--- config.mk ---
export PLATFORM = ihp-sg13g2
export DESIGN_NAME = serial_frame_rx
export DESIGN_NICKNAME = d
export VERILOG_FILES = /design/src/rtl/serial_pkg.sv /design/src/rtl/serial_shift_reg.sv /design/src/rtl/serial_frame_rx.sv
export SDC_FILE = /design/constraint.sdc
export NUM_CORES = 1
export LEC_CHECK = 0
export BUFFER_PORTS_ARGS = -buffer_cell sg13g2_buf_2
export CORE_MARGIN = 24
export CORE_UTILIZATION = 55
export DETAILED_ROUTE_END_ITERATION = 10
export PLACE_DENSITY = 0.76
export SYNTH_ARGS = -nofsm -noshare
export SYNTH_HDL_FRONTEND = slang
export SYNTH_SLANG_ARGS = --single-unit
--- constraint.sdc ---
create_clock -name clk -period 1.52 [get_ports clk]
set_input_delay 0.076 -clock clk [delete_from_list [all_inputs] [get_ports clk]]
set_output_delay 0.076 -clock clk [all_outputs]
set_load 0.02 [all_outputs]
--- src/rtl/serial_pkg.sv ---
// Shared types and default framing constants for the serial frame receiver.
package serial_pkg;
  typedef enum logic {HUNT = 1'b0, DATA = 1'b1} state_t;

  localparam int         DEF_START_W   = 4;
  localparam logic [3:0] DEF_START_PAT = 4'b0000;
  localparam int         DEF_DATA_W    = 8;
endpackage

--- src/rtl/serial_shift_reg.sv ---
// Serial-in shift register with synchronous parallel load (load wins over shift).
module serial_shift_reg #(
  parameter int               WIDTH     = 4,
  parameter bit               MSB_FIRST = 1'b1,
  parameter logic [WIDTH-1:0] RST_VAL   = '0
) (
  input  logic             clk,
  input  logic             rst,
  input  logic             shift,
  input  logic             load,
  input  logic             s_in,
  input  logic [WIDTH-1:0] load_val,
  output logic [WIDTH-1:0] q
);
  logic [WIDTH-1:0] shifted;

  // MSB_FIRST enters at bit 0 and walks up, so the first bit ends in the MSB.
  generate
    if (WIDTH == 1) begin : g_w1
      assign shifted = s_in;
    end else if (MSB_FIRST) begin : g_msb
      assign shifted = {q[WIDTH-2:0], s_in};
    end else begin : g_lsb
      assign shifted = {s_in, q[WIDTH-1:1]};
    end
  endgenerate

  always_ff @(posedge clk or negedge rst) begin
    if (!rst)       q <= RST_VAL;
    else if (load)  q <= load_val;
    else if (shift) q <= shifted;
  end
endmodule

--- src/rtl/serial_frame_rx.sv ---
// Hunts for a start pattern on a strobed serial line, then deserialises one
// payload word into a single-entry output buffer with overrun reporting.
module serial_frame_rx
  import serial_pkg::*;
#(
  parameter int                 START_W   = DEF_START_W,
  parameter logic [START_W-1:0] START_PAT = START_W'(DEF_START_PAT),
  parameter int                 DATA_W    = DEF_DATA_W,
  parameter bit                 MSB_FIRST = 1'b1
) (
  input  logic              clk,
  input  logic              rst,
  input  logic              s_in,
  input  logic              en,
  output logic [DATA_W-1:0] p_out,
  output logic              p_valid,
  input  logic              p_ready,
  output logic [START_W-1:0] window,
  output logic              busy,
  output logic              overrun
);
  localparam int CW = $clog2(DATA_W + 1);

  state_t            state;
  logic [CW-1:0]     cnt;
  logic [DATA_W-1:0] payload;
  logic [START_W-1:0] win_nxt;
  logic [DATA_W-1:0] word_nxt;
  logic              hit, done;

  // Next-cycle views of both registers: detection and word capture must
  // include the bit being sampled on this edge.
  generate
    if (START_W == 1) begin : g_win1
      assign win_nxt = s_in;
    end else begin : g_winn
      assign win_nxt = {window[START_W-2:0], s_in};
    end
    if (DATA_W == 1) begin : g_wd1
      assign word_nxt = s_in;
    end else if (MSB_FIRST) begin : g_wdm
      assign word_nxt = {payload[DATA_W-2:0], s_in};
    end else begin : g_wdl
      assign word_nxt = {s_in, payload[DATA_W-1:1]};
    end
  endgenerate

  assign hit  = (state == HUNT) && en && (win_nxt == START_PAT);
  assign done = (state == DATA) && en && (cnt == CW'(DATA_W - 1));

  // Window is frozen during DATA so payload bits can never look like a start.
  serial_shift_reg #(
    .WIDTH(START_W), .MSB_FIRST(1'b1), .RST_VAL(~START_PAT)
  ) u_window (
    .clk(clk), .rst(rst),
    .shift(en && (state == HUNT)),
    .load(done),
    .s_in(s_in),
    .load_val(~START_PAT),
    .q(window)
  );

  serial_shift_reg #(
    .WIDTH(DATA_W), .MSB_FIRST(MSB_FIRST), .RST_VAL('0)
  ) u_payload (
    .clk(clk), .rst(rst),
    .shift(en && (state == DATA)),
    .load(hit),
    .s_in(s_in),
    .load_val('0),
    .q(payload)
  );

  always_ff @(posedge clk or negedge rst) begin
    if (!rst) begin
      state   <= HUNT;
      cnt     <= '0;
      busy    <= 1'b0;
      p_out   <= '0;
      p_valid <= 1'b0;
      overrun <= 1'b0;
    end else begin
      overrun <= done && p_valid && !p_ready;
      case (state)
        HUNT: if (hit) begin
          state <= DATA;
          busy  <= 1'b1;
          cnt   <= '0;
        end
        DATA: if (en) begin
          cnt <= cnt + CW'(1);
          if (done) begin
            state <= HUNT;
            busy  <= 1'b0;
          end
        end
        default: begin
          state <= HUNT;
          busy  <= 1'b0;
        end
      endcase
      // A handshake on the completing edge frees the slot for the new word.
      if (done && (!p_valid || p_ready)) begin
        p_out   <= word_nxt;
        p_valid <= 1'b1;
      end else if (p_valid && p_ready) begin
        p_valid <= 1'b0;
      end
    end
  end
endmodule

==> results of run 1 <==
==> worst max-delay path: cells and delay by family (launching register included) <==
kind,cells,cell delay [ps]
simple gates,2,500
flops,1,270
mux,1,230
==> layout make-up <==
type | count | area share, %
repair buffers | 24 | 8.74
clock buffers | 5 | 1.90
clock inverters | 1 | 0.228
inverters | 18 | 4.10
flip-flops and latches | 27 | 55.4
multi-input cells | 69 | 29.6
==> worst min-delay path by stage <==
stage / startpoint / endpoint / slack (ps) / cells past startpoint
finish: p_ready / overrun$_DFF_PN0_ / 70 / 3
global placement: p_ready / overrun$_DFF_PN0_ / 270 / 3
floorplan: rst / busy$_DFFE_PN0P_ / 170 / 0
global route: p_ready / overrun$_DFF_PN0_ / 60 / 3
detailed placement: p_ready / overrun$_DFF_PN0_ / 280 / 3
CTS: p_ready / overrun$_DFF_PN0_ / 50 / 3
==> power groups by stage <==
stage,registers [mW],clock network [mW],logic (mW)
after global placement,1.52,0,0.603
after floorplan,1.56,0,0.346
after CTS,1.51,0.210,0.619
after detailed placement,1.53,0,0.616
final,1.51,0.206,0.605
after global routing,1.53,0.243,0.679
==> layout by cell type (no fill, tap or decap), drive strengths merged <==
cell | netlist | layout
buf | 2 | 29
dfrbpq | 27 | 27
inv | 18 | 19
o21ai | 14 | 14
nand2 | 11 | 11
a22oi | 8 | 8
mux2 | 8 | 8
nand2b | 5 | 5
nor2 | 4 | 4
and2 | 4 | 4
nor2b | 4 | 4
a21oi | 3 | 3
nor4 | 2 | 2
nor3 | 2 | 2
nand4 | 1 | 1
or2 | 1 | 1
or3 | 1 | 1
a221oi | 1 | 1
==> kinds of logic (layout without fill, tap and decap cells) <==
family	Yosys count	in the layout	share of synthesized area (%)
flip-flops	27	27	61.7
buffers and inverters	20	48	5.25
AND/OR/NAND/NOR	35	35	14.3
multiplexers	8	8	6.77
AO/OA/AOI/OAI	26	26	11.9
==> cell usage after synthesis <==
| cell type | number |
|---|---|
| nor3_2 | 1 |
| nor3_1 | 1 |
| inv_1 | 18 |
| buf_1 | 2 |
| o21ai_1 | 14 |
| nand2b_1 | 5 |
| nor2b_1 | 4 |
| a21oi_1 | 3 |
| nor2_1 | 4 |
| nand2_1 | 11 |
| a22oi_1 | 8 |
| or2_1 | 1 |
| mux2_1 | 8 |
| nand4_1 | 1 |
| or3_1 | 1 |
| nor4_1 | 2 |
| a221oi_1 | 1 |
| dfrbpq_1 | 27 |
| and2_1 | 4 |
==> state kept, by name (all words and copies together) (netlist names) <==
| register | count |
|---|---|
| overrun | 1 |
| busy | 1 |
| state | 1 |
| p_out | 8 |
| u_payload.q | 7 |
| cnt | 4 |
| p_valid | 1 |
| u_window.q | 4 |
==> per-stage QoR <==
step	util [%]	power [mW]	hold slack (ps)
finish	67.5	2.32	66.2
global route	67.5	2.45	55.7
global placement	66.1	2.12	272
CTS	67.5	2.34	54.4
detailed placement	66.1	2.15	277
floorplan	-	1.91	173
==> routing by layer <==
layer	GRT usage [%]	part of all wire, %	up-vias
Metal1	-	-	463
Metal2	10.6	56	381
Metal3	5.59	42	13
Metal4	0	1.4	0
Metal5	0	0	-
==> flow_summary.json, run 1 <==
{
  "drt_iter0_markers": 58,
  "path_class": "register to register",
  "diodes": 0,
  "slew_headroom_pct": 86.4,
  "io_buffers": 19,
  "finalSetupViolations": 0,
  "drive_above_1_share_pct": 17.4,
  "worstHoldPathType": "input pin to register",
  "cts.sink_count": 27,
  "multi_input_area_um2": 708,
  "internal-power_mw": 1.70,
  "wl_per_cell_um": 22.9,
  "cts-resized-gates": 0,
  "antenna_found_initial": 0,
  "cp-startpoint": "state$_DFF_PN0_",
  "seq_area_um2": 1320,
  "switching_power_mw": 0.616,
  "preCtsSetupSlack_ps": 428,
  "cp_data_required_time_ps": 1600,
  "initial_utilization_pct": 60.6,
  "syn_nets": 121,
  "ctsLongestPathBuffers": 2,
  "fp-row-count": 15,
  "cp-endpoint": "p_out[0]$_DFFE_PN0P_",
  "synthesis.area_um2": 2140,
  "die_x_um": 110,
  "fillers": 168,
  "ys_ff_latch": 27,
  "min_period_ps": 1120,
  "cts_max_level": 2,
  "dpl.hpwl_um": 2570,
  "peakVddDrop_mv": 6.67,
  "cp-start-kind": "register",
  "finalHoldViolCount": 0,
  "fin_cells": 144,
  "yosysTopAreaCellShare_pct": 61.7,
  "crit_chain": "nand4_1 -> nor3_2 -> mux2_1",
  "core_area_um2": 3540,
  "grt_pass1_vias": 843,
  "crit_arrival_ps": 1210,
  "fanout_violations": 0,
  "skew_ps": 12.2,
  "dr.pass1.iters": 4,
  "fin_area_um2": 2390,
  "netlist_top_cells_area": "dfrbpq_1, mux2_1, o21ai_1, inv_1, a22oi_1",
  "rsz0062_at_grt": "no",
  "path_max_fanout": 8,
  "totalWireLength_um": 3290,
  "fmax_mhz": 891,
  "yosys_warnings": 1,
  "clk_pin_slew_ps": 70,
  "regToRegSetupSlack_ps": 400,
  "die_h_um": 110,
  "end_kind": "register",
  "die-area_um2": 12200,
  "fin_setup_tns_ps": 0,
  "maxSlewViolCount": 0,
  "slowest_delay_ps": 330,
  "cts_root_buf": "buf_2",
  "nets": 150,
  "post_dp_cell_area_um2": 2340,
  "crit_slowest_cell": "nor3_2",
  "finalWorstSetupSlack_ps": 398,
  "maxCapViolations": 0,
  "power_frac_comb_pct": 26.1,
  "grt_max_degree": 9,
  "drt.antenna.violating_nets": 0,
  "clkPwrFrac_pct": 8.9,
  "wl_metal4_um": 47,
  "insertion_delay_ps": 200,
  "worstMarginPinSlew_ps": 340,
  "tritoncts": "built",
  "postCtsSetupRepairBufs": 0,
  "grt_pass1_wl_um": 5230,
  "cts_made_buffers": 5,
  "vias": 857,
  "synthCells": 116,
  "tap-cell-count": 0,
  "status": "finished clean",
  "p_leak_nw": 84.7,
  "swShare_pct": 26.6,
  "r2r_end": "p_out[0]$_DFFE_PN0P_",
  "reg2reg_depth": 3,
  "grt_usage_pct": 3.90,
  "metal2_length_um": 1850,
  "cellPowerDensity_nw_per_um2": 970,
  "avgViaCountPerCell": 5.95,
  "dr_wl_metal3_um": 1400,
  "synth_cell_types": 19,
  "placedCellCount": 138,
  "remaining_drc_errors": 0,
  "synth_top_area_cell": "dfrbpq_1",
  "yosysSeqAreaShare_pct": 61.7,
  "place_congestion": 0.478,
  "syn2layout_area_growth_pct": 11.4,
  "io_pins": 20,
  "seqPwrFrac_pct": 65.0,
  "avgSynthCellArea_um2": 18.5,
  "holdBufCountCts": 0,
  "overflow": 0,
  "r2r-start": "state$_DFF_PN0_",
  "fin_crit_sh_pct": 73.8
}
(Power assumes the default switching activity.)
==> run 2, diff against run 1 <==
==> constraint.sdc (replaced) <==
create_clock -name clk -period 1.1 [get_ports clk]
set_input_delay 0.055 -clock clk [delete_from_list [all_inputs] [get_ports clk]]
set_output_delay 0.055 -clock clk [all_outputs]
set_load 0.02 [all_outputs]
==> run 2 against run 1 <==
  * Worst setup slack lost 310 ps
  * Largest cell class unchanged
  * Sequential cell count is the same
  * Clock power grew 35%
  * Hold slack lost 25 ps
  * Clock-buffer cell count is the same
  * Critical path depth grew 1
==> flow_summary.json, run 2 (same netlist as run 1, synthesis figures left out) <==
{
  "grt_max_degree": 9,
  "cp_data_required_time_ps": 1190,
  "crit_arrival_ps": 1100,
  "clk_pin_slew_ps": 70,
  "multi_input_area_um2": 711,
  "maxCapViolations": 0,
  "insertion_delay_ps": 200,
  "fillers": 185,
  "r2r-start": "state$_DFF_PN0_",
  "cts_max_level": 2,
  "largest_register_ff_count": 8,
  "critPathTopFamily": "simple AND/OR/NAND/NOR gates",
  "fin_area_um2": 2410,
  "nets": 152,
  "top_register": "p_out",
  "power_frac_comb_pct": 26.4,
  "internal-power_mw": 2.35,
  "remaining_drc_errors": 0,
  "regToRegSetupSlack_ps": 90,
  "finalHoldViolCount": 0,
  "path_max_fanout": 8,
  "overflow": 0,
  "wl_per_cell_um": 24.8,
  "drt.antenna.violating_nets": 0,
  "hp-start": "p_ready",
  "whs_endpoint": "overrun$_DFF_PN0_",
  "maxSlewViolCount": 0,
  "antenna_found_initial": 0,
  "fanout_violations": 0,
  "dr.pass1.iters": 4,
  "fp-row-count": 15,
  "final_common_cell": "dfrbpq_1",
  "cts_made_buffers": 5,
  "path_class": "register to register",
  "fin_setup_tns_ps": 0,
  "avgViaCountPerCell": 5.95,
  "rsz0062_at_grt": "no",
  "status": "finished clean",
  "post_dp_cell_area_um2": 2350,
  "holdBufCountCts": 0,
  "die_x_um": 110,
  "crit_slowest_cell": "dfrbpq_1",
  "fin_util_pct": 68.1,
  "fin_cells": 146,
  "initial_utilization_pct": 60.6,
  "vias": 868,
  "tap-cell-count": 0,
  "crit_chain": "nand4_1 -> nor3_2 -> buf_2 -> mux2_1",
  "slowest_delay_ps": 270,
  "end_kind": "register",
  "fin_crit_sh_pct": 92.1,
  "preCtsSetupSlack_ps": 62.8,
  "r2r_end": "p_out[5]$_DFFE_PN0P_",
  "hold_path_depth": 3,
  "fmax_mhz": 987,
  "cts_root_buf": "buf_2",
  "ctsLongestPathBuffers": 2,
  "swShare_pct": 27.0,
  "cp-start-kind": "register",
  "hold-worst-slack_ps": 41.6,
  "io_buffers": 19,
  "cts.sink_count": 27,
  "place_congestion": 0.478,
  "peakVddDrop_mv": 7.74,
  "top_regs": "p_out (8), u_payload.q (7)",
  "finalSetupViolations": 0,
  "finalWorstSetupSlack_ps": 86.7,
  "tritoncts": "built",
  "grt_usage_pct": 4.39,
  "skew_ps": 5.44,
  "drive_above_1_share_pct": 18.5,
  "grt_pass1_vias": 926,
  "dpl.hpwl_um": 2790,
  "placedCellCount": 140,
  "power_mw": 3.22,
  "grt_pass1_wl_um": 6000,
  "syn2layout_area_growth_pct": 12.4,
  "totalWireLength_um": 3620,
  "slew_headroom_pct": 91.0,
  "layout_common_cells": "dfrbpq_1, buf_2, inv_1, o21ai_1, nand2_1",
  "seqPwrFrac_pct": 64.9,
  "drt_iter0_markers": 45,
  "seq_area_um2": 1320,
  "reg2reg_depth": 4,
  "die-area_um2": 12200,
  "die_h_um": 110,
  "core_area_um2": 3540,
  "worstHoldPathType": "input pin to register",
  "switching_power_mw": 0.869,
  "io_pins": 20,
  "p_leak_nw": 80.3,
  "clkPwrFrac_pct": 8.7,
  "diodes": 0,
  "cellPowerDensity_nw_per_um2": 1340,
  "min_period_ps": 1010,
  "path_buf_inv": 1,
  "worstMarginPinSlew_ps": 227
}
==> run 2: changes by cell type in the layout (fill, tap and decap cells not counted) <==
cell / delta
buf_2: +1
nor2_2: +1
buf_1: +1
nor2_1: -1
==> run 2: power by group through the flow <==
| stage | logic (mW) | registers, mW | clock network, mW |
|---|---|---|---|
| 2_1_floorplan | 0.478 | 2.16 | 0 |
| 3_3_place_gp | 0.835 | 2.10 | 0 |
| 3_5_place_dp | 0.863 | 2.12 | 0 |
| 4_1_cts | 0.866 | 2.09 | 0.293 |
| 5_1_grt | 0.958 | 2.13 | 0.336 |
| 6_report | 0.851 | 2.09 | 0.279 |
==> run 2: worst max-delay path by stage <==
stage,start,end,depth (start not counted)
after global placement,state$_DFF_PN0_,u_window.q[0]$_DFFE_PN1P_,4
final,state$_DFF_PN0_,p_out[5]$_DFFE_PN0P_,4
after detailed placement,state$_DFF_PN0_,u_window.q[2]$_DFFE_PN1P_,4
after CTS,state$_DFF_PN0_,u_window.q[2]$_DFFE_PN1P_,4
after global routing,u_window.q[2]$_DFFE_PN1P_,u_payload.q[0]$_DFFE_PN0P_,4
after floorplan,state$_DFF_PN0_,p_out[0]$_DFFE_PN0P_,3
==> run 2: worst reg2reg max path: stages, from the launching register on <==
cell and delay (ps):
dfrbpq_1 270, nand4_1 160, nor3_2 120, buf_2 160
mux2_1 180
==> run 2: layout make-up <==
cell class | instances | area share, %
Clock inverter | 1 | 0.226
Multi-Input combinational cell | 69 | 29.5
Timing Repair Buffer | 26 | 9.34
Sequential cell | 27 | 54.9
Clock buffer | 5 | 1.88
Inverter | 18 | 4.07
==> run 2: metal layers <==
metal | vias up | global-route usage, % | routed length (um)
Metal4 | 0 | 0 | 18
Metal3 | 6 | 6.42 | 1490
Metal5 | - | 0 | 0
Metal2 | 393 | 11.8 | 2110
Metal1 | 469 | - | -
==> run 2: what timing repair did <==
action / 4_1_cts / 5_1_grt
resized for setup: 0 / 1
setup buffers: 0 / 0
setup endpoints to repair: 0 / 6
endpoints found under the hold margin: 0 / 0
